[config.mk]
export PLATFORM = ihp-sg13g2
export DESIGN_NAME = control_sequencer
export DESIGN_NICKNAME = d
export VERILOG_FILES = /design/src/rtl/control_sequencer_pkg.sv /design/src/rtl/control_sequencer_decode.sv /design/src/rtl/control_sequencer.sv
export SDC_FILE = /design/constraint.sdc
export NUM_CORES = 1
export LEC_CHECK = 0
export CORE_ASPECT_RATIO = 0.6
export CORE_MARGIN = 17
export CORE_UTILIZATION = 27
export CTS_CLUSTER_DIAMETER = 50
export CTS_CLUSTER_SIZE = 4
export DETAILED_ROUTE_END_ITERATION = 8
export DONT_BUFFER_PORTS = 1
export PLACE_DENSITY = 0.45
export SYNTH_ARGS = -nofsm -noshare
export SYNTH_HDL_FRONTEND = slang
export SYNTH_SLANG_ARGS = --single-unit
[constraint.sdc]
create_clock -name clk -period 0.9 [get_ports clk]
set_input_delay 0.045 -clock clk [delete_from_list [all_inputs] [get_ports clk]]
set_output_delay 0.045 -clock clk [all_outputs]
set_load 0.02 [all_outputs]
[src/rtl/control_sequencer_pkg.sv]
// cpu_ctrl_pkg: opcodes, ALU function codes, FSM states and instruction classes
package cpu_ctrl_pkg;
  localparam logic [4:0] OPC_LD = 5'b00000, OPC_ST = 5'b00001, OPC_ADD = 5'b00011,
    OPC_SUB = 5'b00100, OPC_AND = 5'b00101, OPC_OR = 5'b00110, OPC_SHR = 5'b00111,
    OPC_SHL = 5'b01000, OPC_NOP = 5'b11010, OPC_HALT = 5'b11011;
  localparam logic [3:0] ALU_ADD = 4'd0, ALU_SUB = 4'd1, ALU_AND = 4'd2, ALU_OR = 4'd3,
    ALU_SHR = 4'd4, ALU_SHL = 4'd5;
  typedef enum logic [3:0] {RST, T0, T1, T1W, T2, T3, T4, T5, T6, T7, HALT} state_t;
  typedef enum logic [2:0] {CLS_NOP, CLS_ALU, CLS_LD, CLS_ST, CLS_HALT, CLS_ILL} cls_t;
endpackage

[src/rtl/control_sequencer_decode.sv]
// ctrl_decode: maps an opcode to its instruction class and ALU function
module ctrl_decode
  import cpu_ctrl_pkg::*;
#(
  parameter int OPC_W = 5,
  parameter int ALU_OP_W = 4
) (
  input  logic [OPC_W-1:0]    opc,
  output cls_t                cls,
  output logic [ALU_OP_W-1:0] aop
);
  always_comb begin
    cls = CLS_ALU;
    aop = ALU_ADD;
    case (opc)
      OPC_ADD: aop = ALU_ADD;
      OPC_SUB: aop = ALU_SUB;
      OPC_AND: aop = ALU_AND;
      OPC_OR: aop = ALU_OR;
      OPC_SHR: aop = ALU_SHR;
      OPC_SHL: aop = ALU_SHL;
      OPC_LD: cls = CLS_LD;
      OPC_ST: cls = CLS_ST;
      OPC_NOP: cls = CLS_NOP;
      OPC_HALT: cls = CLS_HALT;
      default: cls = CLS_ILL;
    endcase
  end
endmodule

[src/rtl/control_sequencer.sv]
// control_sequencer: hardwired fetch/decode/execute control FSM for the 32-bit bus datapath.
// Define CTRL_ILLEGAL_TRAP_EN to halt on undefined opcodes and flag them on illegal_op.
module control_sequencer
  import cpu_ctrl_pkg::*;
#(
  parameter int OPC_W = 5,
  parameter int ALU_OP_W = 4
) (
  input  logic                clk,
  input  logic                reset,
  input  logic [31:0]         ir,
  input  logic                mem_done,
  output logic                PCout,
  output logic                Zlowout,
  output logic                MDRout,
  output logic                Cout,
  output logic                MARin,
  output logic                PCin,
  output logic                MDRin,
  output logic                IRin,
  output logic                Yin,
  output logic                Zin,
  output logic                IncPC,
  output logic                Read,
  output logic                Write,
  output logic                Gra,
  output logic                Grb,
  output logic                Grc,
  output logic                Rin,
  output logic                Rout,
  output logic                BAout,
  output logic [ALU_OP_W-1:0] alu_op,
`ifdef CTRL_ILLEGAL_TRAP_EN
  output logic                illegal_op,
`endif
  output logic                run
);
  state_t state;
  cls_t dec_cls, cls_q;
  logic [2:0] cls;
  logic [ALU_OP_W-1:0] dec_aop, aop_q;
  logic alu, ld, st, ldst, exe, unused_ir;
  ctrl_decode #(.OPC_W(OPC_W), .ALU_OP_W(ALU_OP_W)) u_dec (
    .opc(ir[31-:OPC_W]),
    .cls(dec_cls),
    .aop(dec_aop)
  );
  assign unused_ir = ^ir[31-OPC_W:0];
  // T3 dispatches on the freshly loaded IR; later execute states use the class latched in T3
  assign cls = state == T3 ? dec_cls : cls_q;
  assign alu = cls == CLS_ALU;
  assign ld = cls == CLS_LD;
  assign st = cls == CLS_ST;
  assign ldst = ld | st;
  assign exe = alu | ldst;
  always_ff @(posedge clk) begin
    if (reset) begin
      state <= RST;
      cls_q <= CLS_NOP;
      aop_q <= '0;
`ifdef CTRL_ILLEGAL_TRAP_EN
      illegal_op <= 1'b0;
`endif
    end else begin
      if (state == T3) begin
        cls_q <= dec_cls;
        aop_q <= dec_aop;
      end
`ifdef CTRL_ILLEGAL_TRAP_EN
      illegal_op <= illegal_op | (state == T3 && dec_cls == CLS_ILL);
`endif
      case (state)
        RST: state <= T0;
        T0: state <= T1;
        T1, T1W: state <= mem_done ? T2 : T1W;
        T2: state <= T3;
`ifdef CTRL_ILLEGAL_TRAP_EN
        T3: state <= dec_cls inside {CLS_ALU, CLS_LD, CLS_ST} ? T4 :
                     dec_cls inside {CLS_HALT, CLS_ILL} ? HALT : T0;
`else
        T3: state <= dec_cls inside {CLS_ALU, CLS_LD, CLS_ST} ? T4 :
                     dec_cls == CLS_HALT ? HALT : T0;
`endif
        T4: state <= T5;
        T5: state <= cls_q == CLS_ALU ? T0 : T6;
        T6: state <= (cls_q == CLS_ST || mem_done) ? T7 : T6;
        T7: state <= (cls_q == CLS_LD || mem_done) ? T0 : T7;
        default: state <= HALT;
      endcase
    end
  end
  assign PCout = state == T0;
  assign IncPC = state == T0;
  assign Zlowout = state == T1 || state == T5;
  assign PCin = state == T1;
  assign MDRout = state == T2 || (state == T7 && ld);
  assign IRin = state == T2;
  assign Cout = state == T4 && ldst;
  assign MARin = state == T0 || (state == T5 && ldst);
  assign MDRin = state == T1 || state == T1W || (state == T6 && ldst);
  assign Read = state == T1 || state == T1W || (state == T6 && ld);
  assign Write = state == T7 && st;
  assign Yin = state == T3 && exe;
  assign Grb = state == T3 && exe;
  assign BAout = state == T3 && ldst;
  assign Zin = state == T0 || (state == T4 && exe);
  assign Grc = state == T4 && alu;
  assign Rout = ((state == T3 || state == T4) && alu) || (state == T6 && st);
  assign Gra = (state == T5 && alu) || (state == T6 && st) || (state == T7 && ld);
  assign Rin = (state == T5 && alu) || (state == T7 && ld);
  assign alu_op = (state == T4 && alu) ? aop_q : ALU_ADD;
  assign run = state != RST && state != HALT;
endmodule

---- Word level (Yosys, flattened, before mapping) ----
Cells that the tools add are included.
word-level totals
  register bits after elaboration ......... 11
  output and inout port bits .............. 24
  word-level logic and storage cells ...... 79
cells by class
  eq/ne operators ......................... 29
  multiplexer cells ....................... 11
  bitwise gates (word level) .............. 2
  reductions and logical operators ........ 34
operator list
  cell                                                 number
  case mux 4 bit (9 select lines)                      1
  case mux 3 bit (5 select lines)                      2
  equality test 5 x 3 -> 1 bit, second input constant  4
  2-to-1 mux 4 bit                                     5
  equality test 3 x 2 -> 1 bit, second input constant  6
  equality test 4 x 3 -> 1 bit, second input constant  4
  logical AND 1 bit                                    14
  logical OR 1 bit                                     14
  equality test 5 bit, second input constant           2
  equality test 3 x 1 -> 1 bit, second input constant  3
  equality test 4 x 2 -> 1 bit, second input constant  2
  equality test 4 bit, second input constant           2
  2-to-1 mux 3 bit                                     2
  OR reduction 6 bit                                   1
  equality test 5 x 1 -> 1 bit, second input constant  1
  equality test 5 x 2 -> 1 bit, second input constant  1
  equality test 5 x 4 -> 1 bit, second input constant  1
  logical NOT 5 bit                                    1
  equality test 4 x 1 -> 1 bit, second input constant  1
  logical NOT 4 bit                                    1
  != test 4 bit, second input constant                 1
  nonzero test 4 bit                                   1
  equality test 3 bit, second input constant           1
  nonzero test 3 bit                                   1
  other kinds (3)                                      4

---- Depth between registers and ports, before layout ----
Gate-level depths: netlist of the first run.
  depth after elaboration ................. 9
  mapped depth ............................ 6
  depth with buffers taken out ............ 5

---- Hierarchy ----
Synthesis of the first run repeated with hierarchy kept, for this count alone.
second synthesis, totals
  cell total of the unflattened synthesis .. 156
  area, all modules ....................... 1912.3 µm²
modules (own cells, without submodules)
  module             times used  cells an instance  area each (µm²)  sequential area each (µm²)
  control_sequencer  1           135                1705.4           538.9
  ctrl_decode        1           21                 206.8            0.0

---- Worst setup path after synthesis of the first run ----
No wires, ideal clock.
  kind .................................... register -> output
  start ................................... register state[3]
  end ..................................... output port Read
  arrival ................................. 0.953 ns
  data required time ...................... 0.855 ns
  setup slack ............................. -0.098 ns
  stages on the path, launching flop included .. 6
  path buffers ............................ 0
  cells stage by stage .................... dfrbpq_1 nand2b_2 nor2_2 mux2_1 o21ai_1 nor2b_1
on the way
  longest elaborated chain between the ends .. 5
  elaborated cells on any way between the ends .. 9
  classes of those cells .................. eq/ne: 5; mux: 1; reduce/logical: 3
ends and longest elaborated chain
  what                          line                      RTL
  start: declaration            control_sequencer.sv:38   state_t state;
  start signal: assignment      control_sequencer.sv:75   T1, T1W: state <= mem_done ? T2 : T1W;
  start signal: assignment      control_sequencer.sv:81   T3: state <= dec_cls inside {CLS_ALU, CLS_LD, CLS_ST} ? T4 :
  start signal: assignment      control_sequencer.sv:85   T5: state <= cls_q == CLS_ALU ? T0 : T6;
  equality test 4 x 3 -> 1 bit  control_sequencer.sv:50   assign cls = state == T3 ? dec_cls : cls_q;
  2-to-1 mux 3 bit              --
  equality test 3 x 2 -> 1 bit  control_sequencer.sv:52   assign ld = cls == CLS_LD;
  logical AND 1 bit             control_sequencer.sv:101  assign Read = state == T1 || state == T1W || (state == T6 && ld);
  logical OR 1 bit (*)          control_sequencer.sv:101
  end: declaration              control_sequencer.sv:24   output logic Read,
Mark *: on every way between the ends. The rest lies on a longest branch, timed or not.

---- Worst setup path in the final report of the first run ----
  start ................................... register state[3]
  end ..................................... output port Gra
on the way
  longest elaborated chain between the ends .. 6
  elaborated cells on any way between the ends .. 13
  classes of those cells .................. eq/ne: 7; mux: 1; reduce/logical: 5
ends and longest elaborated chain
  what                                                                          line                                              RTL
  equality test 4 x 3 -> 1 bit                                                  control_sequencer.sv:50
  2-to-1 mux 3 bit                                                              --
  equality test 3 x 1 -> 1 bit or equality test 3 x 2 -> 1 bit (tied branches)  control_sequencer.sv:51, control_sequencer.sv:53
  logical AND 1 bit                                                             control_sequencer.sv:109                          assign Gra = (state == T5 && alu) || (state == T6 && st) || (state == T7 && ld);
  logical OR 1 bit                                                              control_sequencer.sv:109
  logical OR 1 bit (*)                                                          control_sequencer.sv:109
  end: declaration                                                              control_sequencer.sv:26                           output logic Gra,
Marks and branches as above.

==> reports/results.ini, run 1 <==
[route]
viasPerCell = 5.22
wl_metal2_um = 2500
antenna_left = 0
wl_metal4_um = 45
wl_metal3_um = 2870
routed_wl_um = 5410
vias = 1232
avgRoutedWirePerCell_um = 22.9
drc_errors = 0
drtIter0Drc = 67
detail_route.first_pass.iterations = 4

[global_routing]
grt_pass1_vias = 1325
grt_pass1_wl_um = 8240
antenna_found_initial = 0
globalRouteOverflowTotal = 0
grt_max_degree = 10
track_usage = 0.0546

[setup_path]
regToRegEndpoint = state[0]
reg2regPathDepth = 9
crit_type = reg -> out
cpMostUsedCell = nor2_2
slowest_delay_ns = 0.19
arrival_ns = 1.13
r2r-start = state[0]
crit_buf_inv = 2
crit_start = state[3]
crit_family = simple AND/OR/NAND/NOR gates
reg2reg_slack_ns = -0.17
end_kind = output pin
start_kind = register
worstPathRequired_ns = 0.85
cp_slowest_cell = dfrbpq_2
path_cells = nand2b_2 -> nor2_2 -> buf_2 -> nor2_2 -> nand3b_1 -> buf_1 -> nand2_2
critPathMaxFanout = 5

[finish]
area.growth.synth_to_final_pct = 62.8
fin_nets = 273
drive_gt1_frac = 0.381
final_util = 0.457
fillerInstances = 430
n_antenna_cell = 0

[place]
portBuffers = 0
dp_hpwl_um = 4000
place_congestion = 0.509

[logic_synthesis]
netlist-cell-type-count = 30
ys_warn_count = 1
synth.area.mux_share = 0.0206
seq_area_frac_synth = 0.278
synthXorXnorAreaFrac = 0.00824
synthSimpleGateAreaFrac = 0.437
netlist_instances = 146
avgSynthCellArea_um2 = 12.1
synth_comb_area_leader = simple AND/OR/NAND/NOR gates
yosys_register_bits = 10
synth_compound_area_frac = 0.180
synth_area_mm2 = 0.00176

[sta]
skew_ns = 0.00241
hold_viol = 0
max_freq_mhz = 854
drv_fanout = 0
worst_pin_slew_ns = 0.265
rsz0062_at_grt = true
slew_violations = 0
whs_ns = 0.0116
finalSetupViolations = 29
slew_headroom = 0.894
setup_ws_ns = -0.271
fin_crit_sh = 1.30
layout_min_cycle_time_ns = 1.17

[floorplan]
dieWidth_um = 138
initial_core_util = 0.281
num_io_pins = 59
die-height_um = 96.6
tapCellCount = 0
die_area_mm2 = 0.0134
core_area_mm2 = 0.00627
num_rows = 16

[cts]
clock_sinks = 10
numCtsBuffers = 3
root_buffer = buf_4
clock_latency_ns = 0.17
cts.clk_slew.worst_paths_ns = 0.04
htree_num_levels = 1
cts_buffer_depth = 2
cts_tree = built

[power]
ir_drop_mv = 3.42
leakagePower_uw = 0.225
power_density_mw_per_mm2 = 513

[worst_hold_path]
hp-class = in -> reg
hp-start = mem_done
whs_endpoint = state[2]
min_path_cells = 2

[status]
violations = negative setup slack
status = finished, violations left

[flow_run]
drv_cap = 0

==> cells in the mapped netlist <==
master / count / area (um^2)
a21oi_1: 14 / 127
a221oi_1: 2 / 29.0
a22oi_1: 4 / 43.4
and2_1: 6 / 54.4
and3_1: 1 / 12.7
buf_1: 6 / 43.5
buf_2: 1 / 9.07
buf_4: 2 / 29.0
dfrbpq_1: 10 / 490
inv_1: 7 / 38.1
mux2_1: 2 / 36.3
nand2_1: 7 / 50.8
nand2b_1: 10 / 90.7
nand2b_2: 1 / 14.5
nand3_1: 8 / 72.6
nand3b_1: 3 / 38.1
nand4_1: 1 / 10.9
nor2_1: 20 / 145
nor2_2: 2 / 21.8
nor2b_1: 4 / 36.3
nor3_1: 4 / 36.3
nor3_2: 2 / 32.7
nor4_1: 2 / 21.8
nor4_2: 2 / 43.5
o21ai_1: 13 / 118
or2_1: 8 / 72.6
or4_1: 1 / 14.5
tiehi: 1 / 7.26
tielo: 1 / 7.26
xor2_1: 1 / 14.5
==> final cells by class <==
cell class,count,area [um^2],share of cell area
Tie cell,11,79.8,0.0278
Multi-Input combinational cell,118,1250,0.435
Timing Repair Buffer,87,954,0.333
Inverter,7,41.7,0.0145
Clock buffer,3,43.5,0.0152
Sequential cell,10,501,0.175
==> power breakdown <==
part	total, uW	internal (uW)	switching, uW
clock	236	123	114
combinational	587	306	282
sequential	646	634	12.7
total	1470	1060	408
==> registers in the layout, summed over array words and instances (netlist names) <==
register  cells
aop_q         3
state         4
cls_q         3
==> placed cells by master (no fill, tap or decap), types with 5 or more instances in the layout <==
master    count
buf_1        38
nor2_1       11
buf_4         6
dfrbpq_2      6
nor2_2       11
nand3_1       8
a21oi_1      10
o21ai_1      13
tiehi        10
buf_8        13
inv_1         5
buf_2        29
nand2b_1      8
or2_1         7
==> cells by family after synthesis <==
| group | count (synthesis) |
|---|---|
| AO/OA/AOI/OAI | 33 |
| XOR/XNOR | 1 |
| buffers and inverters | 16 |
| flip-flops | 10 |
| multiplexers | 2 |
| other | 2 |
| AND/OR/NAND/NOR | 82 |
==> worst max path at each step <==
stage / end / slack (ns) / depth (start not counted)
final: Gra / -0.27 / 7
after global routing: Rin / -0.33 / 6
after CTS: Rin / -0.25 / 6
after detailed placement: state[3] / -0.15 / 7
after global placement: state[3] / -0.16 / 7
after floorplan: Read / -0.06 / 5
==> metrics by stage <==
step	worst slack [ns]	area [um^2]	total power, uW	std cells	TNS, ns
6_report	-0.271	2870	1470	236	-4.98
2_1_floorplan	-0.0569	1850	905	155	-0.0569
3_3_place_gp	-0.157	2220	1040	203	-1.30
3_5_place_dp	-0.149	2220	1040	203	-1.50
5_1_grt	-0.328	2870	1550	236	-6.92
4_1_cts	-0.252	2650	1390	225	-4.64
==> routing by layer <==
layer / vias up / part of all wire / GRT usage
Metal1: 677 / - / -
Metal2: 543 / 0.46 / 0.114
Metal3: 12 / 0.53 / 0.105
Metal4: 0 / 0.0083 / 0
Metal5: - / 0 / 0
==> repair_timing <==
action	in CTS	in global routing
endpoints found under the setup margin	32	33
hold endpoints to repair	9	0
hold buffers	4	0
setup buffers	16	15
resized for setup	49	29
pin swaps	14	20
==> worst register-to-register path, stage by stage, from the launching register on <==
cell      delay (ns)
dfrbpq_2        0.21
buf_1           0.07
buf_2           0.08
buf_1           0.06
buf_2           0.07
nor2_2          0.03
o21ai_1         0.09
nand3b_1        0.09
and3_1          0.10
a221oi_1        0.12
(Power assumes the default switching activity.)
==> run 2: changes to the inputs <==
- GPL_TIMING_DRIVEN: unset -> 0
- SKIP_CTS_REPAIR_TIMING: unset -> 1
==> run 2 against run 1 <==
The run still ends with negative setup slack unresolved. Largest cell class unchanged. Hold slack got worse by 0.0046 ns. Global-route usage decreased by 0.64 points. Worst setup slack got worse by 0.038 ns.
==> reports/results.ini, run 2 (synthesis results as in run 1) <==
[finish]
fin_nets = 224  ; -18%
area.growth.synth_to_final_pct = 38.6
drive_gt1_frac = 0.348  ; -0.0338
final_common_cell = buf_1
n_antenna_cell = 0  ; unchanged
top_regs = state x4, aop_q x3, cls_q x3
largest_reg_flops = 4  ; unchanged
final_cell_mix = buf_1 (24), o21ai_1 (13), nor2_1 (12), nor2_2 (10), tiehi (10)
regMostFlops = state

[floorplan]
num_rows = 16  ; unchanged
initial_core_util = 0.281  ; unchanged
num_io_pins = 59  ; unchanged
core_area_mm2 = 0.00627  ; unchanged
dieWidth_um = 138  ; unchanged
tapCellCount = 0  ; unchanged
die_area_mm2 = 0.0134  ; unchanged
die-height_um = 96.6  ; unchanged

[place]
portBuffers = 0  ; unchanged
dp_slack_ns = -0.338  ; -0.190 ns
place_congestion = 0.551  ; +8.3%
dp_hpwl_um = 3750  ; -6.3%

[setup_path]
reg2regPathDepth = 7  ; -2
end_kind = output pin
arrival_ns = 1.16  ; +0.03 ns
cp_slowest_cell = mux2_1
start_kind = register
critPathMaxFanout = 7  ; +2
path_cells = nand2b_2 -> nor2_2 -> mux2_1 -> o21ai_1 -> nor2b_2
slowest_delay_ns = 0.21  ; +0.02 ns
worstPathRequired_ns = 0.85  ; about the same
crit_type = reg -> out

[route]
antenna_left = 0  ; unchanged
avgRoutedWirePerCell_um = 26.3  ; +15%
detail_route.first_pass.iterations = 4  ; unchanged
routed_wl_um = 4920  ; -9.2%
drc_errors = 0  ; unchanged
vias = 1112  ; -9.7%
drtIter0Drc = 81  ; +21%
viasPerCell = 5.95  ; +14%

[sta]
drv_fanout = 0  ; unchanged
setup_ws_ns = -0.309  ; -0.0384 ns
setup_tns_ns = -3.92  ; +1.06 ns
fin_crit_sh = 1.34  ; +0.0427
skew_ns = 0.00126  ; -0.00115 ns
max_freq_mhz = 827  ; -3.2%
rsz0062_at_grt = true
slew_violations = 0  ; unchanged
finalSetupViolations = 26  ; -10%
slew_headroom = 0.878  ; -0.0164
layout_min_cycle_time_ns = 1.21  ; +0.0384 ns
hold_viol = 0  ; unchanged
worst_pin_slew_ns = 0.306  ; +0.0411 ns

[cts]
clock_latency_ns = 0.17  ; about the same
cts_buffer_depth = 2  ; unchanged
cts.clk_slew.worst_paths_ns = 0.04  ; about the same
numCtsBuffers = 3  ; unchanged
root_buffer = buf_4
clock_sinks = 10  ; unchanged
cts_tree = built
htree_num_levels = 1  ; unchanged

[power]
leakagePower_uw = 0.252  ; +12%
ir_drop_mv = 5.81  ; +70%
power_density_mw_per_mm2 = 549  ; +7.2%

[global_routing]
grt_pass1_vias = 1069  ; -19%
track_usage = 0.0482  ; -0.00640
grt_pass1_wl_um = 7000  ; -15%
antenna_found_initial = 0  ; unchanged
grt_max_degree = 9  ; -1
globalRouteOverflowTotal = 0  ; unchanged

[worst_hold_path]
min_path_cells = 3  ; +1
hp-class = in -> reg

[flow_run]
drv_cap = 0  ; unchanged

[status]
violations = negative setup slack
status = finished, violations left

[run 2: cell count changes in the layout (fill, tap and decap cells not counted), moves of 3 or more]
cell	before	now
buf_2	29	3
buf_1	38	24
buf_8	13	7
dlygate4sd3_1	4	0
nand2b_1	8	5
nand2b_2	3	6
[run 2: routing by layer]
metal / vias to the layer above / track usage / wire [um]
Metal1: 583 / - / -
Metal2: 510 / 0.0946 / 2230
Metal3: 17 / 0.0972 / 2610
Metal4: 2 / 0 / 65
Metal5: - / 0 / 6
[run 2: layout make-up]
| class | count | area [um^2] |
|---|---|---|
| inverters | 7 | 47.2 |
| multi-input cells | 118 | 1280 |
| clock buffers | 3 | 43.5 |
| tie cells | 11 | 79.8 |
| flip-flops and latches | 10 | 501 |
| plain buffers | 8 | 125 |
| repair buffers | 30 | 361 |
| fillers | 414 | 3830 |
[run 2: where the power goes]
group	switching (uW)	internal (uW)	total (uW)
logic	256	201	458
clock network	108	123	230
registers	19.1	634	653
total	383	958	1340
[run 2: stage by stage]
| step | instance area [um^2] | hold slack [ns] | total power [uW] | util | cells |
|---|---|---|---|---|---|
| final | 2440 | 0.00701 | 1340 | 0.389 | 187 |
| after global routing | 2440 | 0.00275 | 1420 | 0.389 | 187 |
| after CTS | 1930 | 0.00333 | 1210 | 0.308 | 164 |
| after detailed placement | 1890 | 0.187 | 978 | 0.301 | 161 |
| after global placement | 1850 | 0.180 | 967 | 0.294 | 155 |
| after floorplan | 1850 | 0.168 | 905 | - | 155 |
[run 2: worst paths after layout]
kind,slack [ns],start,to
worst max-delay path,-0.31,state[3],Read
worst min-delay path,0.007,ir[31],aop_q[0]
worst max register to register,-0.15,state[3],state[0]
worst min register to register,0.30,aop_q[1],aop_q[1]
[run 2: worst max-delay path, delay by kind of cell, from the launching register on]
family / cells / cell delay (ns)
AOI/OAI and AO/OA: 1 / 0.10
DFF: 1 / 0.20
muxes: 1 / 0.21
and+or+nand+nor: 3 / 0.48
==> run 3: changes to the inputs <==
- CAP_MARGIN: unset -> 20
- PLACE_DENSITY: 0.45 -> 0.48
==> run 3 against run 2 <==
The run still ends with negative setup slack unresolved. Die area is the same. Clock power rose by 6%. Critical path depth up 3. Sequential share of layout area is 0.98 points lower. Sequential power barely moved. Combinational power is 7.0% higher. Clock skew grew 0.0056 ns. Via count is 4.8% higher. Power grew 3.5%. First-iteration DRC count up 6.2%. Largest cell class unchanged. Highest routed layer is now Metal4.
==> reports/results.ini, run 3 (synthesis results as in run 1) <==
[status]
status = finished, violations left
violations = negative setup slack

[route]
viasPerCell = 5.77  ; -3.0%
drc_errors = 0  ; unchanged
routed_wl_um = 5230  ; +6.5%
vias = 1165  ; +4.8%
avgRoutedWirePerCell_um = 25.9  ; -1.4%
detail_route.first_pass.iterations = 4  ; unchanged
antenna_left = 0  ; unchanged
drtIter0Drc = 86  ; +6.2%

[floorplan]
dieWidth_um = 138  ; unchanged
die_area_mm2 = 0.0134  ; unchanged
die-height_um = 96.6  ; unchanged
tapCellCount = 0  ; unchanged
num_rows = 16  ; unchanged
core_area_mm2 = 0.00627  ; unchanged
initial_core_util = 0.281  ; unchanged
num_io_pins = 59  ; unchanged

[finish]
regMostFlops = state
fin_area_mm2 = 0.00257  ; +5.4%
top_regs = state x4, aop_q x3, cls_q x3
final_common_cell = buf_1
drive_gt1_frac = 0.351  ; +0.00389
layout.cells.non_filler = 202  ; +8.0%
fillerInstances = 424  ; +2.4%
final_cell_mix = buf_1 (34), o21ai_1 (13), nor2_1 (12), nor2_2 (10), tiehi (10)
largest_reg_flops = 4  ; unchanged
fin_nets = 239  ; +6.7%
area.growth.synth_to_final_pct = 46.1
n_antenna_cell = 0  ; unchanged

[setup_path]
crit_family = buffers and inverters
slowest_delay_ns = 0.21  ; about the same
arrival_ns = 1.16  ; about the same
crit_buf_inv = 4  ; +4
r2r-start = state[3]
crit_type = reg -> out
path_cells = buf_1 -> buf_2 -> nand2_2 -> buf_1 -> nor3_2 -> nand3b_1 -> buf_4 -> o21ai_1
regToRegEndpoint = state[0]
cpMostUsedCell = buf_1
critPathMaxFanout = 5  ; -2
cp_slowest_cell = dfrbpq_2
worstPathRequired_ns = 0.85  ; about the same
reg2regPathDepth = 8  ; +1
end_kind = output pin
start_kind = register
reg2reg_slack_ns = -0.30  ; -0.15 ns

[power]
power_density_mw_per_mm2 = 539  ; -1.8%
leakagePower_uw = 0.242  ; -4.1%
ir_drop_mv = 8.86  ; +52%

[place]
place_area_mm2 = 0.00189  ; unchanged
portBuffers = 0  ; unchanged
placed_cells = 161  ; unchanged
dp_hpwl_um = 3700  ; -1.1%
dp_slack_ns = -0.317  ; +0.0215 ns
place_congestion = 0.498  ; -9.6%

[global_routing]
track_usage = 0.0497  ; +0.00145
globalRouteOverflowTotal = 0  ; unchanged
grt_pass1_wl_um = 7340  ; +4.9%
grt_pass1_vias = 1122  ; +5.0%
antenna_found_initial = 0  ; unchanged
grt_max_degree = 9  ; unchanged

[cts]
clock_sinks = 10  ; unchanged
cts.clk_slew.worst_paths_ns = 0.05  ; about the same
root_buffer = buf_4
numCtsBuffers = 3  ; unchanged
cts_tree = built
cts_buffer_depth = 2  ; unchanged
htree_num_levels = 1  ; unchanged
clock_latency_ns = 0.18  ; about the same

[sta]
slew_headroom = 0.874  ; -0.00416
fin_crit_sh = 1.34  ; -0.00230
slew_violations = 0  ; unchanged
drv_fanout = 0  ; unchanged
rsz0062_at_grt = true
worst_pin_slew_ns = 0.316  ; +0.0104 ns
layout_min_cycle_time_ns = 1.21  ; -0.00207 ns
hold_viol = 0  ; unchanged
setup_ws_ns = -0.307  ; +0.00207 ns
max_freq_mhz = 829  ; +0.17%
finalSetupViolations = 28  ; +7.7%
skew_ns = 0.00687  ; +0.00561 ns

[worst_hold_path]
hp-start = ir[31]
min_path_cells = 3  ; unchanged
hp-class = in -> reg
whs_endpoint = aop_q[0]

[flow_run]
drv_cap = 0  ; unchanged

run 3: cell types whose count changed in the layout (fill, tap and decap cells not counted), sizes merged:
| cell | change |
|---|---|
| buf | +15 |
run 3: routing by layer:
metal / wire (um) / share of wire / vias to the layer above / global-route usage
Metal2: 2570 / 0.49 / 546 / 0.107
Metal3: 2600 / 0.50 / 12 / 0.0930
Metal1: - / - / 607 / -
Metal4: 58 / 0.011 / 0 / 0
Metal5: 0 / 0 / - / 0
run 3: final cells by class:
type,instances,area (um^2),area share
inverter,7,47.2,0.0183
timing repair buffer,46,523,0.203
clock buffer,3,43.5,0.0169
buffer,7,102,0.0395
multi-input combinational,118,1280,0.496
sequential,10,503,0.195
tie,11,79.8,0.0310
run 3: worst max-delay path by stage:
stage,from,slack [ns],cells past startpoint,end
global placement,state[3],-0.25,5,MARin
CTS,state[3],-0.52,7,Rout
finish,state[3],-0.31,8,Rin
global route,state[3],-0.38,8,state[0]
floorplan,state[3],-0.06,5,Read
detailed placement,state[3],-0.32,7,Rout
run 3: through the flow:
stage	power (uW)	TNS, ns	util	hold WS (ns)
global route	1450	-5.87	0.411	0.00336
detailed placement	974	-4.06	0.301	0.188
CTS	1210	-8.27	0.308	0.00281
finish	1390	-4.22	0.411	0.00825
floorplan	905	-0.0569	-	0.168
global placement	967	-2.79	0.294	0.189
run 3: power breakdown:
| part | switching [uW] | total [uW] | internal (uW) |
|---|---|---|---|
| clock | 121 | 244 | 123 |
| sequential | 20.5 | 654 | 634 |
| combinational | 262 | 490 | 228 |
run 3: worst min-delay path: stages:
cell     delay, ns
nor4_2        0.03
a21oi_1       0.04
nor2_1        0.03
